--- config.mk ---
export PLATFORM = ihp-sg13g2
export DESIGN_NAME = prog_loader_uart
export DESIGN_NICKNAME = d
export VERILOG_FILES = /design/src/rtl/prog_loader_uart.sv
export SDC_FILE = /design/constraint.sdc
export NUM_CORES = 1
export LEC_CHECK = 0
export BUFFER_PORTS_ARGS = -buffer_cell sg13g2_buf_2
export CAP_MARGIN = 20
export CELL_PAD_IN_SITES_DETAIL_PLACEMENT = 0
export CELL_PAD_IN_SITES_GLOBAL_PLACEMENT = 1
export CORE_ASPECT_RATIO = 0.5
export CORE_MARGIN = 20
export CORE_UTILIZATION = 45
export CTS_BUF_LIST = sg13g2_buf_4
export CTS_CLUSTER_DIAMETER = 100
export DETAILED_ROUTE_END_ITERATION = 16
export MAX_ROUTING_LAYER = Metal4
export PLACE_DENSITY_LB_ADDON = 0.1
export SYNTH_ARGS = -nofsm -noshare
export SYNTH_HDL_FRONTEND = slang
export SYNTH_SLANG_ARGS = --single-unit
--- constraint.sdc ---
create_clock -name clk -period 1.6 [get_ports clk]
set_input_delay 0.16 -clock clk [delete_from_list [all_inputs] [get_ports clk]]
set_output_delay 0.16 -clock clk [all_outputs]
set_load 0.03 [all_outputs]
--- src/rtl/prog_loader_uart.sv ---
// prog_loader_uart
//   Serial program loader. Receives a framed 8N1 byte stream on rx and writes
//   the payload into the 4096x8 program memory. The processor is held in
//   reset (cpu_hold) while a load runs and after a failed one.
//
//   Frame: SYNC_BYTE, LEN_HI (upper nibble 0), LEN_LO, len+1 data bytes,
//   checksum (8-bit sum of the data bytes).
//
// Ports
//   clk        system clock, rising edge
//   reset      asynchronous, active-high reset
//   rx         UART line, idles high, 8N1, LSB first
//   mem_we     program-memory write strobe, one cycle per data byte
//   mem_addr   program-memory write address (held between writes)
//   mem_wdata  program-memory write data (held between writes)
//   cpu_hold   processor reset: high while loading or after a failed load
//   busy       high from SYNC_BYTE acceptance until checksum evaluation
//   done       sticky: last load completed with a good checksum
//   error      sticky: last load failed (framing, header or checksum)
//
// Internal handshake: byte_valid and frame_err are single-cycle pulses from
// the receiver; the loader consumes them in the cycle they are high, with no
// back-pressure (the loader is always ready).
module prog_loader_uart #(
  parameter int         CLKS_PER_BIT = 16,
  parameter logic [7:0] SYNC_BYTE    = 8'hA5
) (
  input  logic        clk,
  input  logic        reset,
  input  logic        rx,
  output logic        mem_we,
  output logic [11:0] mem_addr,
  output logic [7:0]  mem_wdata,
  output logic        cpu_hold,
  output logic        busy,
  output logic        done,
  output logic        error
);

  localparam int             CW   = $clog2(CLKS_PER_BIT);
  localparam logic [CW-1:0]  FULL = CW'(CLKS_PER_BIT - 1);
  localparam logic [CW-1:0]  HALF = CW'(CLKS_PER_BIT / 2 - 1);

  // ---------------------------------------------------------------------
  // rx synchronizer (idles high, so reset to 1)
  // ---------------------------------------------------------------------
  logic rx_s1, rx_s;

  always_ff @(posedge clk or posedge reset) begin
    if (reset) begin
      rx_s1 <= 1'b1;
      rx_s  <= 1'b1;
    end else begin
      rx_s1 <= rx;
      rx_s  <= rx_s1;
    end
  end

  // ---------------------------------------------------------------------
  // Receiver FSM
  // ---------------------------------------------------------------------
  typedef enum logic [1:0] {R_IDLE, R_START, R_DATA, R_STOP} r_state_t;

  r_state_t      r_state;
  logic [CW-1:0] cnt;
  logic [2:0]    bit_idx;
  logic [7:0]    shift;
  logic          byte_valid;
  logic          frame_err;

  always_ff @(posedge clk or posedge reset) begin
    if (reset) begin
      r_state    <= R_IDLE;
      cnt        <= '0;
      bit_idx    <= '0;
      shift      <= '0;
      byte_valid <= 1'b0;
      frame_err  <= 1'b0;
    end else begin
      byte_valid <= 1'b0;
      frame_err  <= 1'b0;
      case (r_state)
        R_IDLE: begin
          if (!rx_s) begin
            cnt     <= HALF;
            r_state <= R_START;
          end
        end
        R_START: begin
          // Re-sample mid start bit; a high line here was a glitch.
          if (cnt == '0) begin
            if (rx_s) begin
              r_state <= R_IDLE;
            end else begin
              cnt     <= FULL;
              bit_idx <= '0;
              r_state <= R_DATA;
            end
          end else begin
            cnt <= cnt - 1'b1;
          end
        end
        R_DATA: begin
          if (cnt == '0) begin
            shift <= {rx_s, shift[7:1]};
            cnt   <= FULL;
            if (bit_idx == 3'd7) r_state <= R_STOP;
            else                 bit_idx <= bit_idx + 1'b1;
          end else begin
            cnt <= cnt - 1'b1;
          end
        end
        R_STOP: begin
          if (cnt == '0) begin
            if (rx_s) byte_valid <= 1'b1;
            else      frame_err  <= 1'b1;
            r_state <= R_IDLE;
          end else begin
            cnt <= cnt - 1'b1;
          end
        end
        default: r_state <= R_IDLE;
      endcase
    end
  end

  // ---------------------------------------------------------------------
  // Loader FSM
  // ---------------------------------------------------------------------
  typedef enum logic [2:0] {L_IDLE, L_LEN_HI, L_LEN_LO, L_DATA, L_CSUM} l_state_t;

  l_state_t    l_state;
  logic [11:0] len;
  logic [11:0] addr;   // next write address; mem_addr keeps the last one
  logic [7:0]  sum;

  always_ff @(posedge clk or posedge reset) begin
    if (reset) begin
      l_state   <= L_IDLE;
      len       <= '0;
      addr      <= '0;
      sum       <= '0;
      mem_we    <= 1'b0;
      mem_addr  <= '0;
      mem_wdata <= '0;
      cpu_hold  <= 1'b0;
      busy      <= 1'b0;
      done      <= 1'b0;
      error     <= 1'b0;
    end else begin
      mem_we <= 1'b0;
      if (l_state == L_IDLE) begin
        // Framing errors between loads are line noise, not a failed load.
        if (byte_valid && shift == SYNC_BYTE) begin
          cpu_hold <= 1'b1;
          busy     <= 1'b1;
          done     <= 1'b0;
          error    <= 1'b0;
          addr     <= '0;
          sum      <= '0;
          l_state  <= L_LEN_HI;
        end
      end else if (frame_err) begin
        busy     <= 1'b0;
        cpu_hold <= 1'b1;
        error    <= 1'b1;
        l_state  <= L_IDLE;
      end else if (byte_valid) begin
        case (l_state)
          L_LEN_HI: begin
            if (shift[7:4] != 4'h0) begin
              busy     <= 1'b0;
              cpu_hold <= 1'b1;
              error    <= 1'b1;
              l_state  <= L_IDLE;
            end else begin
              len[11:8] <= shift[3:0];
              l_state   <= L_LEN_HI == l_state ? L_LEN_LO : l_state;
            end
          end
          L_LEN_LO: begin
            len[7:0] <= shift;
            l_state  <= L_DATA;
          end
          L_DATA: begin
            mem_we    <= 1'b1;
            mem_addr  <= addr;
            mem_wdata <= shift;
            sum       <= sum + shift;
            addr      <= addr + 1'b1;
            // Exit on the write at address len, before addr could wrap.
            if (addr == len) l_state <= L_CSUM;
          end
          L_CSUM: begin
            busy <= 1'b0;
            if (shift == sum) begin
              done     <= 1'b1;
              cpu_hold <= 1'b0;
            end else begin
              error    <= 1'b1;
              cpu_hold <= 1'b1;
            end
            l_state <= L_IDLE;
          end
          default: l_state <= L_IDLE;
        endcase
      end
    end
  end

endmodule
==> results of run 1 <==
-- layout by cell type (no fill, tap or decap), types with 9 or more instances in the layout --
cell type,count
dfrbpq_1,81
buf_1,55
nand2_1,51
o21ai_1,39
inv_1,34
buf_2,32
mux2_1,28
nor2_1,26
xor2_1,23
buf_4,18
a21oi_1,15
nor3_1,12
a21o_1,11
xnor2_1,11
nand3_1,9
-- cells by family (layout without fill, tap and decap cells) --
family / after synthesis / in the layout / synth area share, %
compound gates: 75 / 75 / 10.28
xor+xnor: 34 / 34 / 6.775
buf+inv: 37 / 143 / 3.985
flops: 81 / 81 / 54.47
mux: 28 / 28 / 6.974
simple gates: 146 / 146 / 17.51
-- repair_timing --
item                                    4_1_cts  5_1_grt
hold buffers                                  1        0
gates resized for setup                       1        0
hold endpoints to repair                      1        0
endpoints found under the setup margin        1        6
setup buffers                                 0        5
pin swaps                                     0        5
-- sequential cells by signal, indices dropped and copies added (netlist names), 3 cells and up --
name / flops
shift: 8
cnt: 4
bit_idx: 3
mem_wdata: 8
mem_addr: 12
len: 12
l_state: 3
addr: 12
sum: 8
-- layer usage --
metal | track usage [%] | routed length, um | vias to the layer above
Metal5 | - | 0 | -
Metal4 | 0.04617 | 186 | 0
Metal3 | 10.51 | 5798 | 51
Metal2 | 14.51 | 6986 | 1438
Metal1 | - | - | 1648
-- worst max-delay path, cell delays in order, from the launching register on --
cell and delay (ps):
dfrbpq_1 220, buf_1 120, nor2_1 150, nand2_1 150
o21ai_1 190, buf_1 150, inv_1 60, a22oi_1 150
mux2_1 200
-- cells in the mapped netlist --
| cell | number |
|---|---|
| nand4_1 | 8 |
| mux2_1 | 28 |
| a221oi_1 | 2 |
| and4_1 | 1 |
| nor4_2 | 3 |
| xor2_1 | 23 |
| buf_8 | 2 |
| a22oi_1 | 7 |
| nand2b_1 | 6 |
| a21oi_2 | 1 |
| or2_1 | 4 |
| nor2_1 | 26 |
| nand2_2 | 1 |
| xnor2_1 | 11 |
| inv_1 | 20 |
| buf_1 | 11 |
| nand2_1 | 51 |
| nor3_1 | 12 |
| nor2b_1 | 6 |
| nand3b_1 | 1 |
| or3_1 | 1 |
| nor2_2 | 1 |
| nand3_1 | 9 |
| or4_1 | 1 |
| inv_4 | 1 |
| buf_4 | 3 |
| and2_1 | 6 |
| dfrbpq_1 | 81 |
| a21o_1 | 11 |
| nor4_1 | 9 |
| o21ai_1 | 39 |
| a21oi_1 | 15 |
-- metrics by stage --
stage / utilization [%] / worst slack (ps) / hold slack, ps / instance area, um^2
2_1_floorplan: - / 132.7 / 183.6 / 7287
3_3_place_gp: 49.95 / 52.70 / 185.5 / 7796
3_5_place_dp: 49.95 / 29.89 / 184.2 / 7796
4_1_cts: 52.23 / 60.98 / 133.3 / 8152
5_1_grt: 52.53 / -26.25 / 135.2 / 8199
6_report: 52.53 / 90.49 / 146.1 / 8199
-- how the worst max path moves through the flow --
stage               startpoint  endpoint  slack, ps
detailed placement    shift[2]  cpu_hold         30
finish              l_state[0]  cpu_hold         90
floorplan           l_state[2]  addr[10]        130
CTS                     sum[1]    sum[7]         60
global route          shift[2]    sum[6]        -30
global placement        sum[0]  cpu_hold         50
-- layout make-up --
| cell class | instances | area (um^2) | area share (%) |
|---|---|---|---|
| clock inverter | 15 | 81.65 | 0.9958 |
| sequential | 81 | 3968 | 48.40 |
| timing repair buffer | 90 | 743.9 | 9.073 |
| multi-input combinational | 283 | 3037 | 37.04 |
| inverter | 21 | 121.6 | 1.483 |
| clock buffer | 17 | 246.8 | 3.010 |
-- where the power goes --
| part | internal (mW) | switching, mW | total, mW |
|---|---|---|---|
| logic | 0.103 | 0.173 | 0.276 |
| registers | 2.83 | 0.0523 | 2.88 |
| clock network | 0.416 | 0.487 | 0.903 |
| total | 3.35 | 0.712 | 4.06 |
==> flow_summary_export.csv, run 1 <==
group,metric,value,unit
outcome,status,"finished with violations",
outcome,violations,"max-fanout violations",
routing,vias_per_cell,6.187,
floorplan,initial_core_util,46.68,%
routing,drc_errors,0,
finish,syn2layout_area_growth,12.55,%
critical_path,r2r_end,"cpu_hold",
grt,gr-total-overflow,0,
floorplan,die_width,219.9,um
grt,grt_pass1_vias,3295,
sta,setup_viol,0,
placement,place_inst,469,
power_and_ir_drop,peakVddDrop,0.004320,V
clocking,cts_buffer_depth,2,
sta,clock-skew-final,5.943,ps
sta,worst_pin_slew,229.1,ps
sta,slew_headroom,90.86,%
finish,n_fill_cell,865,
finish,stdcell_count,507,
critical_path,crit_path_end_kind,"flip-flop",
clocking,numClockSinks,81,
routing,dr.pass1.iters,4,
critical_path,critPathLaunchType,"flip-flop",
routing,wl_per_cell,25.58,um
power_and_ir_drop,p_leak,504.6,nW
clocking,cts_buffers,17,
grt,grt_pass1_wl,20.60,mm
synth,synth_seq_cells,81,
synth,postSynthCellCount,401,
critical_path,crit_type,"reg2reg",
finish,drive_gt1_share,11.83,%
grt,grt_max_degree,17,
floorplan,coreArea,15610,um^2
synth,yosysWarningCount,1,
routing,drtIter0Drc,162,
min_path,hold_class,"in2async",
clocking,cts_tree,"done",
synth,synthesis.nets,404,
floorplan,pin_count,28,
synth,netlist_area,7285,um^2
sta,post-route-period-util,94.34,%
floorplan,nWellTaps,0,
floorplan,rows,23,
sta,final_hold_viol_count,0,
synth,ys_seq_area_share,54.47,%
synth,synth_area_leaders,"dfrbpq_1 (54%), mux2_1 (7.0%), nand2_1 (5.1%), o21ai_1 (4.9%), xor2_1 (4.6%)",
finish,nNetsFinal,497,
sta,clock.fmax,0.6625,GHz
critical_path,r2r_slack,90,ps
clocking,htree_levels,4,
sta,fin_tns_setup,0,ps
floorplan,die_area,28590,um^2
sta,slew_viol_final,0,
routing,route.vias.total,3137,
placement,dp_hpwl,9.831,mm
routing,ant_nets,0,
floorplan,die_y,130.0,um
synth,yosys.area.top_type,"dfrbpq_1",
critical_path,reg2reg_from,"l_state[0]",
grt,globalRouteTotalUtil,8.543,%
critical_path,cp.arrival,1680,ps
critical_path,required,1780,ps
synth,synth_top_area_share,54.47,%
placement,portBuffers,27,
clocking,clkTransAtPathRegs,50,ps
power_and_ir_drop,p_per_area,495.4,nW/um^2
synth,yosysUniqueCellTypes,32,
critical_path,worstRegToRegCells,8,
power_and_ir_drop,power,4.062,mW
sta,drv_fanout,1,
routing,wl,12.97,mm
finish,antennaDiodeCount,0,
run,cap_violations,0,
sta,fin_crit,1510,ps
grt,antenna_found_initial,0,
synth,synth_area_per_cell,18.17,um^2
critical_path,cp_max_fo,5,
placement,gp_congestion,0.5724,
clocking,root_buffer,"buf_4",
clocking,insertion_delay,290,ps
Power figures use the tool's default switching activity.
==> inputs of run 2 (changes only) <==
--- a/config.mk
+++ b/config.mk
@@ -17,6 +17,7 @@
 export DETAILED_ROUTE_END_ITERATION = 16
 export MAX_ROUTING_LAYER = Metal4
 export PLACE_DENSITY_LB_ADDON = 0.1
+export SETUP_SLACK_MARGIN = 0.5
 export SYNTH_ARGS = -nofsm -noshare
 export SYNTH_HDL_FRONTEND = slang
 export SYNTH_SLANG_ARGS = --single-unit
==> run 2 against run 1 <==
Against the previous run: first-iteration DRC count is 16% higher; combinational power is 16% higher; critical path depth stayed put; power is 1.0% higher; worst hold slack worse by 5.0 ps; die area stayed put; sequential power hardly changed; clock-buffer cell count stayed put; via count is 4.4% higher; critical path type unchanged; the flow still finishes with violations (max-fanout violations); clock skew hardly changed.
==> flow_summary_export.csv, run 2 (synthesized netlist as in run 1, its figures left out) <==
group,metric,value,unit
finish,nNetsFinal,545,
sta,clock-skew-final,6.292,ps
finish,regArea,4013,um^2
finish,mostFrequentLayoutCell,"buf_1",
finish,final_area,8992,um^2
routing,vias_per_cell,5.901,
critical_path,cp.arrival,1550,ps
critical_path,cpLargestDelayFamily,"simple AND/OR/NAND/NOR gates",
clocking,clkTransAtPathRegs,50,ps
critical_path,max_stage_delay,200,ps
finish,n_fill_cell,851,
routing,drtIter0Drc,188,
routing,wl,13.97,mm
routing,metal2_length,7.429,mm
power_and_ir_drop,p_per_area,456.4,nW/um^2
critical_path,cp_max_fo,4,
grt,grt_pass1_wl,21.93,mm
placement,placed_area,7718,um^2
clocking,cts_tree,"done",
routing,wl_per_cell,25.16,um
finish,stdcell_count,555,
routing,dr.pass1.iters,4,
sta,fin_tns_setup,0,ps
critical_path,critPathLaunchType,"flip-flop",
floorplan,die_width,219.9,um
sta,final_hold_viol_count,0,
floorplan,coreArea,15610,um^2
routing,route.metal3.wl,6.149,mm
sta,fin_crit,1381,ps
sta,rsz0062_at_grt,"yes",
routing,route.metal4.wl,388,um
floorplan,die_area,28590,um^2
critical_path,reg2reg_from,"shift[4]",
clocking,cts_buffers,17,
grt,antenna_found_initial,0,
finish,layout_common_cells,"buf_1 (73), dfrbpq_1 (56), buf_2 (51)",
clocking,insertion_delay,290,ps
finish,syn2layout_area_growth,23.44,%
run,cap_violations,0,
critical_path,crit_slowest_cell,"dfrbpq_2",
critical_path,crit_path_end_kind,"flip-flop",
floorplan,rows,23,
power_and_ir_drop,p_leak,461.1,nW
critical_path,crit_type,"reg2reg",
finish,reg.largest.list,"addr x12, len x12, mem_addr x12",
min_path,hold_class,"in2async",
routing,drc_errors,0,
clocking,cts_buffer_depth,2,
sta,post-route-period-util,86.32,%
clocking,root_buffer,"buf_4",
critical_path,cp_num_buf_inv,1,
critical_path,crit_start,"shift[4]",
sta,slew_headroom,90.66,%
placement,gp_congestion,0.5580,
outcome,violations,"max-fanout violations",
grt,grt_max_degree,17,
sta,slew_viol_final,0,
sta,worst_pin_slew,234.3,ps
placement,place_inst,457,
finish,drive_gt1_share,28.47,%
floorplan,nWellTaps,0,
grt,gr-total-overflow,0,
clocking,htree_levels,4,
power_and_ir_drop,power,4.104,mW
placement,portBuffers,27,
sta,setup_viol,0,
finish,multi_input_area,3235,um^2
floorplan,pin_count,28,
critical_path,required,1770,ps
outcome,status,"finished with violations",
grt,globalRouteTotalUtil,9.143,%
floorplan,initial_core_util,46.68,%
placement,dp_hpwl,9.741,mm
finish,antennaDiodeCount,0,
sta,drv_fanout,1,
sta,clock.fmax,0.7241,GHz
routing,route.vias.total,3275,
routing,ant_nets,0,
grt,grt_pass1_vias,3393,
critical_path,path_cells,"or2_1 -> nor4_2 -> a21oi_2 -> nor4_2 -> nand4_1 -> buf_2 -> or3_1 -> a21oi_2",
power_and_ir_drop,peakVddDrop,0.007861,V
floorplan,die_y,130.0,um
clocking,numClockSinks,81,
[run 2: per-layer routing]
metal | up-vias | part of all wire [%] | global-route usage (%)
Metal1 | 1735 | - | -
Metal2 | 1460 | 53 | 15.93
Metal3 | 80 | 44 | 10.96
Metal4 | 0 | 2.8 | 0.03078
Metal5 | - | 0 | -
[run 2: per-stage QoR]
stage | hold WS, ps | utilization [%] | worst slack [ps]
3_5_place_dp | 188.5 | 49.45 | 26.49
3_3_place_gp | 185.5 | 49.45 | 126.7
2_1_floorplan | 183.6 | - | 195.0
5_1_grt | 119.9 | 57.61 | 139.9
4_1_cts | 128.0 | 56.20 | 241.3
6_report | 141.2 | 57.61 | 218.9
[run 2: layout make-up]
cell class | instances | area share [%]
sequential | 81 | 44.63
clock inverter | 15 | 0.9080
multi-input combinational | 283 | 35.98
timing repair buffer | 138 | 14.31
inverter | 21 | 1.433
clock buffer | 17 | 2.744
[run 2: path summary, 6_finish.rpt]
check	end	slack, ps	cells after the start
setup / recovery	addr[10]	220	8
hold / removal	mem_wdata[3]	140	2
setup reg to reg	addr[10]	220	8
hold reg to reg	rx_s	200	0
max in group asynchronous	mem_wdata[7]	920	4
min in group clk	rx_s	200	0
[run 2: timing repair]
item                                   4_1_cts  5_1_grt
hold buffers                                 1        0
endpoints found under the hold margin        1        0
pin swaps                                   38       24
setup endpoints to repair                   58       44
resized for setup                           82       26
gates cloned                                 0        0
setup buffers                               50       15
[run 2: report_power, final]
part           switching (mW)  internal [mW]
sequential             0.0449           2.84
combinational           0.195          0.126
clock                   0.479          0.416
[run 2: worst register-to-register path, stage delays in order (launching register included)]
cell,delay [ps]
dfrbpq_2,200
or2_1,120
nor4_2,170
a21oi_2,110
nor4_2,140
nand4_1,150
buf_2,110
or3_1,180
a21oi_2,80
==> inputs of run 3 (changes only) <==
--- a/config.mk
+++ b/config.mk
@@ -17,6 +17,7 @@
 export DETAILED_ROUTE_END_ITERATION = 16
 export MAX_ROUTING_LAYER = Metal4
 export PLACE_DENSITY_LB_ADDON = 0.1
+export RECOVER_POWER = 25
 export SETUP_SLACK_MARGIN = 0.5
 export SYNTH_ARGS = -nofsm -noshare
 export SYNTH_HDL_FRONTEND = slang
==> run 3 against run 2 <==
Against the previous run: the flow still finishes with violations (max-fanout violations); flip-flop and latch count unchanged; clock skew increased by 1.5 ps; die area unchanged; via count about the same; critical endpoint unchanged; cell count unchanged; highest routed layer unchanged; largest cell class unchanged; register-to-register slack about the same; maximum frequency fell by 0.51%; first-iteration DRC count unchanged; power barely moved; global-route usage did not move.
==> flow_summary_export.csv, run 3 (synthesized netlist as in run 1, its figures left out) <==
group,metric,value,unit
sta,clock-skew-final,7.746,ps
finish,drive_gt1_share,28.11,%
grt,antenna_found_initial,0,
sta,setup_viol,0,
floorplan,coreArea,15610,um^2
critical_path,required,1770,ps
finish,layout_common_cells,"buf_1 (74), dfrbpq_1 (56), buf_2 (50)",
placement,portBuffers,27,
grt,gr-total-overflow,0,
routing,wl_per_cell,25.14,um
clocking,cts_buffer_depth,2,
critical_path,cp_max_fo,4,
routing,route.metal3.wl,6.161,mm
critical_path,crit_path_end_kind,"flip-flop",
clocking,htree_levels,4,
sta,fin_crit,1388,ps
sta,fin_tns_setup,0,ps
finish,antennaDiodeCount,0,
run,cap_violations,0,
clocking,numClockSinks,81,
power_and_ir_drop,p_per_area,456.4,nW/um^2
floorplan,die_area,28590,um^2
power_and_ir_drop,p_leak,460.9,nW
placement,place_inst,457,
finish,syn2layout_area_growth,23.39,%
routing,route.vias.total,3272,
grt,grt_max_degree,17,
grt,grt_pass1_vias,3393,
finish,reg.largest.list,"addr x12, len x12, mem_addr x12",
outcome,violations,"max-fanout violations",
clocking,cts_buffers,17,
routing,drc_errors,0,
sta,slew_headroom,90.66,%
sta,rsz0062_at_grt,"yes",
routing,wl,13.95,mm
sta,clock.fmax,0.7204,GHz
routing,drtIter0Drc,188,
finish,stdcell_count,555,
sta,slew_viol_final,0,
clocking,insertion_delay,290,ps
finish,nNetsFinal,545,
finish,mostFrequentLayoutCell,"buf_1",
critical_path,critPathLaunchType,"flip-flop",
sta,worst_pin_slew,234.3,ps
critical_path,cp.arrival,1560,ps
clocking,cts_tree,"done",
placement,gp_congestion,0.5580,
routing,vias_per_cell,5.895,
sta,final_hold_viol_count,0,
sta,post-route-period-util,86.76,%
critical_path,crit_type,"reg2reg",
floorplan,die_y,130.0,um
clocking,root_buffer,"buf_4",
sta,drv_fanout,1,
floorplan,initial_core_util,46.68,%
routing,route.metal4.wl,382,um
finish,utilization,57.59,%
grt,grt_pass1_wl,21.93,mm
power_and_ir_drop,peakVddDrop,0.008008,V
routing,metal2_length,7.408,mm
outcome,status,"finished with violations",
routing,dr.pass1.iters,4,
floorplan,nWellTaps,0,
floorplan,die_width,219.9,um
routing,ant_nets,0,
clocking,clkTransAtPathRegs,50,ps
min_path,hold_class,"reg2reg",
floorplan,pin_count,28,
placement,dp_hpwl,9.741,mm
power_and_ir_drop,power,4.103,mW
grt,globalRouteTotalUtil,9.143,%
floorplan,rows,23,
==> run 3: cell types whose count changed in the layout (fill, tap and decap cells not counted) <==
cell	change
inv_1	+1
inv_2	-1
buf_1	+1
buf_2	-1
==> run 3: path summary, 6_finish.rpt <==
kind | end | start | cells past startpoint | slack, ps
max | addr[10] | shift[4] | 8 | 210
min | rx_s | rx_s1 | 0 | 200
max reg2reg | addr[10] | shift[4] | 8 | 210
min reg2reg | rx_s | rx_s1 | 0 | 200
max in group asynchronous | mem_wdata[7] | reset | 4 | 840
min in group asynchronous | mem_wdata[3] | reset | 2 | 230
==> run 3: worst max-delay path: stages, from the launching register on <==
cell      delay, ps
dfrbpq_2        200
or2_1           120
nor4_2          170
a21oi_2         120
nor4_2          140
nand4_1         150
buf_2           110
or3_1           180
a21oi_2          80
==> run 3: final cells by class <==
| cell class | instances | area [um^2] |
|---|---|---|
| clock inverter | 15 | 81.65 |
| fill | 852 | 6619 |
| timing repair buffer | 138 | 1285 |
| clock buffer | 17 | 246.8 |
| inverter | 21 | 127.0 |
| multi-input combinational | 283 | 3235 |
| sequential | 81 | 4013 |
==> run 3: what timing repair did <==
item | CTS | global route
hold buffers | 1 | 0
setup buffers | 50 | 15
gates resized for setup | 82 | 26
pin swaps | 38 | 24
endpoints found under the setup margin | 58 | 44
endpoints found under the hold margin | 1 | 0
==> run 3: per-stage QoR <==
step	hold slack, ps	worst slack (ps)	area, um^2
6_report	200.6	211.9	8989
5_1_grt	211.7	139.9	8989
4_1_cts	128.0	241.3	8771
3_5_place_dp	188.5	26.49	7718
3_3_place_gp	185.5	126.7	7718
2_1_floorplan	183.6	195.0	7328
==> run 3: where the power goes <==
| group | total (mW) | switching (mW) | internal (mW) |
|---|---|---|---|
| logic | 0.321 | 0.195 | 0.126 |
| clock network | 0.894 | 0.478 | 0.416 |
| registers | 2.89 | 0.0449 | 2.84 |
| total | 4.10 | 0.718 | 3.38 |
==> run 3: routing by layer <==
metal,GRT usage (%),part of all wire (%),vias to the layer above
Metal1,-,-,1734
Metal2,15.93,53,1458
Metal3,10.96,44,80
Metal4,0.03078,2.7,0
Metal5,-,0,-
